[src/rtl/pipeline_pkg.sv]
// Shared types and constants for the pipeline hazard/sequencing controller.
package pipeline_pkg;

   typedef enum logic [1:0] {
      FWD_RF = 2'b00,
      FWD_W  = 2'b01,
      FWD_M  = 2'b10
   } fwd_sel_t;

   typedef enum logic [1:0] {
      IDLE  = 2'b00,
      WAIT  = 2'b01,
      ERROR = 2'b10
   } ctrl_state_t;

   localparam logic [1:0] RESULT_SRC_LOAD = 2'b01;

   // A producer supplies a source only if it writes a real register (x0 never forwards).
   function automatic logic reg_hit(input logic [4:0] rd, input logic we, input logic [4:0] rs);
      return we && (rd != 5'd0) && (rd == rs);
   endfunction

endpackage

[src/rtl/fwd_select.sv]
// Operand forwarding select for one Execute-stage source; Memory wins over Writeback.
module fwd_select
   import pipeline_pkg::*;
(
   input  logic [4:0] rs_i,
   input  logic [4:0] m_rd_i,
   input  logic       m_we_i,
   input  logic [4:0] w_rd_i,
   input  logic       w_we_i,
   output logic [1:0] sel_o
);

   always_comb begin
      sel_o = FWD_RF;
      if (reg_hit(m_rd_i, m_we_i, rs_i)) begin
         sel_o = FWD_M;
      end else if (reg_hit(w_rd_i, w_we_i, rs_i)) begin
         sel_o = FWD_W;
      end
   end

endmodule

[src/rtl/pipeline_ctrl.sv]
// Hazard and sequencing controller: stall/flush priority, memory-wait FSM with
// timeout watchdog, forwarding selects and saturating performance counters.
//
// state | meaning
// IDLE  | no outstanding memory wait; a new unready access starts one
// WAIT  | data-memory access outstanding, pipeline frozen until mem_ready
// ERROR | wait exceeded TIMEOUT; pipeline frozen until rst
module pipeline_ctrl
   import pipeline_pkg::*;
#(
   parameter int TIMEOUT   = 255,
   parameter int CNT_WIDTH = 32
) (
   input  logic                 clk,
   input  logic                 rst,
   input  logic [4:0]           D_rs1,
   input  logic [4:0]           D_rs2,
   input  logic [4:0]           E_rs1,
   input  logic [4:0]           E_rs2,
   input  logic [4:0]           E_rd,
   input  logic [1:0]           E_result_src,
   input  logic                 E_PCSrc,
   input  logic [4:0]           M_rd,
   input  logic                 M_RegWrite,
   input  logic [4:0]           W_rd,
   input  logic                 W_RegWrite,
   input  logic                 M_mem_access,
   input  logic                 mem_ready,
   output logic                 stall_F,
   output logic                 stall_D,
   output logic                 stall_E,
   output logic                 stall_M,
   output logic                 flush_D,
   output logic                 flush_E,
   output logic                 bubble_W,
   output logic [1:0]           fwdA,
   output logic [1:0]           fwdB,
   output logic                 mem_err,
   output logic [CNT_WIDTH-1:0] stall_cnt,
   output logic [CNT_WIDTH-1:0] flush_cnt
);

   localparam int WCW = $clog2(TIMEOUT + 1);

   ctrl_state_t          state_q, state_d;
   logic [WCW-1:0]       wait_cnt_q, wait_cnt_d;
   logic                 mem_err_q, mem_err_d;
   logic [CNT_WIDTH-1:0] stall_cnt_q, stall_cnt_d;
   logic [CNT_WIDTH-1:0] flush_cnt_q, flush_cnt_d;
   logic                 mem_stall;
   logic                 load_use;
   logic [1:0]           fwd_a, fwd_b;

   fwd_select u_fwd_a (
      .rs_i   (E_rs1),
      .m_rd_i (M_rd),
      .m_we_i (M_RegWrite),
      .w_rd_i (W_rd),
      .w_we_i (W_RegWrite),
      .sel_o  (fwd_a)
   );

   fwd_select u_fwd_b (
      .rs_i   (E_rs2),
      .m_rd_i (M_rd),
      .m_we_i (M_RegWrite),
      .w_rd_i (W_rd),
      .w_we_i (W_RegWrite),
      .sel_o  (fwd_b)
   );

   assign fwdA = rst ? FWD_RF : fwd_a;
   assign fwdB = rst ? FWD_RF : fwd_b;

   assign load_use = (E_result_src == RESULT_SRC_LOAD) && (E_rd != 5'd0) &&
                     ((E_rd == D_rs1) || (E_rd == D_rs2));

   always_comb begin
      state_d    = state_q;
      wait_cnt_d = wait_cnt_q;
      mem_stall  = 1'b0;
      unique case (state_q)
         IDLE: begin
            mem_stall = M_mem_access & ~mem_ready;
            if (mem_stall) begin
               state_d    = WAIT;
               wait_cnt_d = WCW'(1);
            end
         end
         WAIT: begin
            mem_stall = ~mem_ready;
            if (mem_ready) begin
               state_d    = IDLE;
               wait_cnt_d = '0;
            end else if (wait_cnt_q == WCW'(TIMEOUT)) begin
               state_d = ERROR;
            end else begin
               wait_cnt_d = wait_cnt_q + WCW'(1);
            end
         end
         ERROR: begin
            mem_stall = 1'b1;
         end
         default: begin
            state_d    = IDLE;
            wait_cnt_d = '0;
         end
      endcase
   end

   // Freeze beats branch beats load-use; E holds while frozen, so both re-evaluate on release.
   always_comb begin
      stall_F  = 1'b0;
      stall_D  = 1'b0;
      stall_E  = 1'b0;
      stall_M  = 1'b0;
      flush_D  = 1'b0;
      flush_E  = 1'b0;
      bubble_W = 1'b0;
      if (!rst) begin
         if (mem_stall) begin
            stall_F  = 1'b1;
            stall_D  = 1'b1;
            stall_E  = 1'b1;
            stall_M  = 1'b1;
            bubble_W = 1'b1;
         end else if (E_PCSrc) begin
            flush_D = 1'b1;
            flush_E = 1'b1;
         end else if (load_use) begin
            stall_F = 1'b1;
            stall_D = 1'b1;
            flush_E = 1'b1;
         end
      end
   end

   always_comb begin
      mem_err_d   = mem_err_q | (state_d == ERROR);
      stall_cnt_d = stall_cnt_q;
      flush_cnt_d = flush_cnt_q;
      if (stall_F && (stall_cnt_q != '1)) begin
         stall_cnt_d = stall_cnt_q + CNT_WIDTH'(1);
      end
      if (flush_D && (flush_cnt_q != '1)) begin
         flush_cnt_d = flush_cnt_q + CNT_WIDTH'(1);
      end
   end

   always_ff @(posedge clk) begin
      if (rst) begin
         state_q     <= IDLE;
         wait_cnt_q  <= '0;
         mem_err_q   <= 1'b0;
         stall_cnt_q <= '0;
         flush_cnt_q <= '0;
      end else begin
         state_q     <= state_d;
         wait_cnt_q  <= wait_cnt_d;
         mem_err_q   <= mem_err_d;
         stall_cnt_q <= stall_cnt_d;
         flush_cnt_q <= flush_cnt_d;
      end
   end

   assign mem_err   = mem_err_q;
   assign stall_cnt = stall_cnt_q;
   assign flush_cnt = flush_cnt_q;

endmodule
[config.mk]
export PLATFORM = asap7
export DESIGN_NAME = pipeline_ctrl
export DESIGN_NICKNAME = d
export VERILOG_FILES = /design/src/rtl/pipeline_pkg.sv /design/src/rtl/fwd_select.sv /design/src/rtl/pipeline_ctrl.sv
export SDC_FILE = /design/constraint.sdc
export NUM_CORES = 1
export LEC_CHECK = 0
export BUFFER_PORTS_ARGS = -buffer_cell BUFx2_ASAP7_75t_R
export CORE_AREA = 1 1 11.6 13.8
export CORNER = BC
export CTS_CLUSTER_DIAMETER = 5
export DETAILED_ROUTE_END_ITERATION = 8
export DIE_AREA = 0 0 12.6 14.8
export PLACE_DENSITY_LB_ADDON = 0.3
export RECOVER_POWER = 100
export SETUP_SLACK_MARGIN = 10.0
export SLEW_MARGIN = 20
export SYNTH_ARGS = -nofsm -noshare
export SYNTH_HDL_FRONTEND = slang
export SYNTH_SLANG_ARGS = --single-unit
[constraint.sdc]
# times in ps, capacitances in fF
create_clock -name clk -period 255 [get_ports clk]
set_clock_uncertainty 5 [all_clocks]
set_input_delay 51 -clock clk [delete_from_list [all_inputs] [get_ports clk]]
set_output_delay 51 -clock clk [all_outputs]
set_load 2 [all_outputs]
==> reports/qor.csv, run 1 <==
metric;value;unit
multi_input_area;37.4;um^2
ios;120;
yosysWarnings;1;
timing.fmax;4.09;GHz
grt_pass1_vias;5245;
path_clk_slew;19;ps
antenna_cells;0;
peakVddDrop;3.94;mV
drive_gt1_frac;0.421;
seq_area;21.9;um^2
synthAdderAreaFrac;0;
wl_m2;529;um
crit_type;reg2reg;
synth_compound_area_frac;0.223;
cp_data_arrival_time;273;ps
critPathBufInv;1;
cp_max_fo;6;
dr.first_iter.drc_count;139;
power_frac_comb;0.128;
cp-start-kind;flop;
cts-buffers-inserted;9;
synth_xor_area_frac;0.0839;
crit_top_cell;OR5x1;
die_y;14.8;um
synth-async-reset-ratio;0;
worst_pin_slew;101;ps
synth_comb_area_leader;simple AND/OR/NAND/NOR gates;
final_cell_mix;BUFx2, INVx1, DFFHQNx1;
initial_core_util;0.487;
cpMaxStageDelayCell;DFFHQNx1;
min_period_over_period;0.958;
p_sw_frac;0.247;
status;complete, no violations;
p_per_area;11000;nW/um^2
clock_latency;47;ps
die_w;12.6;um
grt_usage;0.0944;
drt-total-wl;1.47;mm
layout.nets;732;
viasPerCell;6.86;
maxSlewHeadroom;0.683;
layout_commonest_cell;BUFx2;
ys_types;31;
vias;5395;
pwr-share-seq;0.501;
port_buffers;119;
place_hpwl;1.12;mm
wl_m4;138;um
clkPwrFrac;0.371;
clockBufferDepth;2;
dr_wl_m3;738;um
drc;0;
p_sw;219;uW
grt_pass1_wl;2.35;mm
dr.pass1.iters;4;
crit_path_cell_trace;OR5x1 > OR5x1 > OR2x4 > AO211x2 > BUFx3 > OR4x1 > AOI21x1;
grt_max_degree;31;
core_area;134;um^2
die_area;186;um^2
syn_inst;526;
end_kind;flop;
row_count;47;
ys_ff_latch;75;
ys.flop_type;DFFHQNx1;
syn_avg_cell_area;0.124;um^2
synth_simple_gate_area_frac;0.268;
cts_root_buf;BUFx4;
nFillCells;748;
slew_violations;0;
postPlaceCellArea;78.4;um^2
totalPowerFinal;889;uW
cts_tree;built;
post-route-min-period;244;ps
cp.required;284;ps
syn_to_final_growth;24.5;%
h-tree-depth;3;
syn-num-nets;570;
cts.sinks;75;
min_path_type;reg2reg;
ant_nets;0;
final_area;80.9;um^2
cp_top_family;simple AND/OR/NAND/NOR gates;
drv_cap;0;
synth_area;65.0;um^2
finalSetupViolations;0;
rsz0062_at_grt;true;
gp_congestion;0.564;
internal-power;669;uW
wl_per_cell;1.86;um
overflow;0;
ys_seq_area_frac;0.336;
cp_slowest_stage_delay;42;ps
p_leak;54.0;nW
finalHoldViolations;0;
-- final timing paths --
path / start / endpoint / slack (ps) / cells past startpoint
setup / recovery: stall_cnt[11]$_SDFFE_PP0P_ / stall_cnt[21]$_SDFFE_PP0P_ / 11 / 7
hold / removal: stall_cnt[31]$_SDFFE_PP0P_ / stall_cnt[31]$_SDFFE_PP0P_ / 34 / 1
setup reg to reg: stall_cnt[11]$_SDFFE_PP0P_ / stall_cnt[21]$_SDFFE_PP0P_ / 11 / 7
hold reg to reg: stall_cnt[31]$_SDFFE_PP0P_ / stall_cnt[31]$_SDFFE_PP0P_ / 34 / 1
-- per-stage QoR --
step / util / worst slack (ps) / hold slack [ps] / setup TNS (ps) / std cells
floorplan: - / -0.315 / 30.7 / -0.315 / 526
CTS: 0.605 / 11.4 / 33.3 / 0 / 778
detailed placement: 0.586 / 4.02 / 32.6 / 0 / 756
global route: 0.606 / 4.13 / 34.1 / 0 / 787
global placement: 0.586 / 5.38 / 32.3 / 0 / 756
finish: 0.606 / 10.8 / 34.0 / 0 / 787
-- cells in the mapped netlist (all sizes together), types with 8 or more instances --
library cell   n  area, um^2
AND2           9       0.787
AND3          28        2.45
AND5           8       0.933
AO21          27        2.36
AOI21         17        1.98
AOI211         9        1.57
BUF           24        1.87
DFFHQN        75        21.9
INV           89        3.89
NAND2          8       0.700
NOR2          23        2.01
OA21          14        1.43
OA211         18        2.10
OAI21         25        2.92
OR2           13        1.22
OR3           48        4.20
OR4           27        2.76
OR5           12        1.40
XNOR2         24        3.85
XOR2          10        1.60
-- registers in the layout, indices dropped and copies added (netlist names) --
signal / cells
state_q: 2
flush_cnt: 32
stall_cnt: 32
wait_cnt_q: 8
mem_err: 1
-- worst reg2reg max path, stage by stage (launching register included) --
cell and delay, ps:
DFFHQNx1 42, OR5x1 34, OR5x1 39, OR2x4 30, AO211x2 23, BUFx3 20, OR4x1 29, AOI21x1 9
-- cell families after synthesis --
group,after synthesis
and+or+nand+nor,184
xor gates and xnor gates,34
DFF,75
AOI/OAI and AO/OA,120
buffers and inverters,113
-- cell type report --
class	instances	area share
clock inverter	2	0.00216
timing repair buffer	175	0.163
inverter	89	0.0485
tap	94	0.0339
sequential	75	0.270
clock buffer	14	0.0209
multi-input combinational	338	0.461
-- repair_timing --
| action | 4_1_cts | 5_1_grt |
|---|---|---|
| resized for setup | 3 | 6 |
| pin swaps | 4 | 5 |
| setup buffers | 6 | 9 |
| hold buffers | 0 | 0 |
| endpoints found under the setup margin | 6 | 10 |
-- power by group through the flow --
stage                     logic, mW  registers (mW)  clock network [mW]
after detailed placement      0.111           0.463                   0
after CTS                     0.115           0.446               0.329
final                         0.114           0.446               0.329
after global routing          0.118           0.446               0.342
after global placement        0.110           0.463                   0
after floorplan              0.0770           0.463                   0
-- per-layer routing --
| layer | vias to the layer above | GRT usage | part of all wire |
|---|---|---|---|
| M7 | - | 0 | 0 |
| M6 | 0 | 0 | 0 |
| M5 | 0 | 0.0301 | 0.040 |
| M4 | 70 | 0.0284 | 0.094 |
| M3 | 312 | 0.201 | 0.50 |
| M2 | 2860 | 0.198 | 0.36 |
| M1 | 2153 | - | - |
(Power assumes the default switching activity.)
==> run 2: changes to the inputs <==
Settings changed: CAP_MARGIN set to 25, CELL_PAD_IN_SITES_DETAIL_PLACEMENT set to 2, CELL_PAD_IN_SITES_GLOBAL_PLACEMENT set to 2, CORE_AREA 1 1 11.6 13.8 to 1 1 14.4 17.2, DIE_AREA 0 0 12.6 14.8 to 0 0 15.4 18.2, RECOVER_POWER 100 to unset.
==> reports/qor.csv, run 2 (synthesis results as in run 1) <==
metric;value;unit
status;complete, no violations;
final_cell_mix;BUFx2, INVx1, DFFHQNx1;
place_hpwl;1.37;mm
hold_ws;32.4;ps
viasPerCell;6.56;
ios;120;
worst_pin_slew;101;ps
end_kind;output port;
cts-buffers-inserted;9;
min_path_type;reg2reg;
drt-total-wl;1.75;mm
cts_tree;built;
grt_usage;0.0758;
row_count;59;
core_area;212;um^2
overflow;0;
post-route-min-period;240;ps
cts_hold_buf;0;
nFillCells;1349;
ant_nets;0;
cp_data_arrival_time;184;ps
port_buffers;119;
cts.sinks;75;
dp.cells;787;
finalHoldViolations;0;
drive_gt1_frac;0.435;
final_cell_count_no_fill;817;
finalSetupViolations;0;
grt_pass1_vias;5590;
postPlaceCellArea;79.6;um^2
detailedPlace.worstSlack;-1.52;ps
gp_congestion;0.556;
cts_root_buf;BUFx4;
p_per_area;10800;nW/um^2
wl_m4;84;um
drc;0;
die_y;18.2;um
grt_max_degree;31;
top_layer;M5;
timing.fmax;4.16;GHz
h-tree-depth;3;
grt_pass1_wl;2.75;mm
wl_per_cell;2.14;um
cp_max_fo;4;
die_w;15.4;um
slew_violations;0;
syn_to_final_growth;28.3;%
cp.required;199;ps
maxSlewHeadroom;0.686;
min_period_over_period;0.943;
drv_cap;0;
multi_input_area;37.6;um^2
final_area;83.4;um^2
totalPowerFinal;898;uW
cp-start-kind;input port;
layout_commonest_cell;BUFx2;
die_area;280;um^2
antenna_cells;0;
dr_wl_m3;912;um
dr.pass1.iters;4;
wl_m2;699;um
clock_latency;49;ps
path_clk_slew;19;ps
vias;5356;
seq_area;21.9;um^2
clockBufferDepth;2;
setup_ws;14.5;ps
initial_core_util;0.306;
p_leak;57.0;nW
layout.nets;738;
fin_tns_setup;0;ps
rsz0062_at_grt;true;
crit_type;in2out;
dr.first_iter.drc_count;104;
peakVddDrop;3.22;mV
fin_util;0.393;
-- run 2: cell types whose count changed in the layout (fill, tap and decap cells not counted), sizes merged --
cell / change
BUF: +6
-- run 2: area by class of cell --
cell class | count | share of cell area
sequential | 75 | 0.262
multi-input combinational | 338 | 0.451
tap | 118 | 0.0413
clock buffer | 14 | 0.0203
timing repair buffer | 181 | 0.175
clock inverter | 2 | 0.00210
inverter | 89 | 0.0483
-- run 2: worst max-delay path, cell delays in order --
cell	delay (ps)
BUFx2	14
XNOR2x2	21
AND5x1	36
OAI21x1	18
AND2x4	21
INVx4	7
BUFx6f	12
-- run 2: final timing paths --
kind | startpoint | to | slack (ps) | cells past startpoint
setup reg to reg | stall_cnt[0]$_SDFFE_PP0P_ | stall_cnt[28]$_SDFFE_PP0P_ | 19 | 7
hold / removal | stall_cnt[31]$_SDFFE_PP0P_ | stall_cnt[31]$_SDFFE_PP0P_ | 32 | 1
setup / recovery | E_rd[4] | stall_D | 15 | 7
hold reg to reg | stall_cnt[31]$_SDFFE_PP0P_ | stall_cnt[31]$_SDFFE_PP0P_ | 32 | 1
-- run 2: per-layer routing --
layer  GRT usage  up-vias
M7             0        -
M6             0        0
M5        0.0221        0
M4        0.0183       69
M3         0.168      202
M2         0.158     2920
M1             -     2165
-- run 2: what timing repair did --
action,in CTS,in global routing
gates resized for setup,20,5
pin swaps,4,6
hold endpoints to repair,0,0
setup buffers,4,10
setup endpoints to repair,7,15
-- run 2: power by group --
group	switching (mW)	leakage, nW	internal (mW)
registers	0.00137	12.4	0.444
clock network	0.164	1.49	0.166
logic	0.0573	43.1	0.0661
total	0.222	57.0	0.676
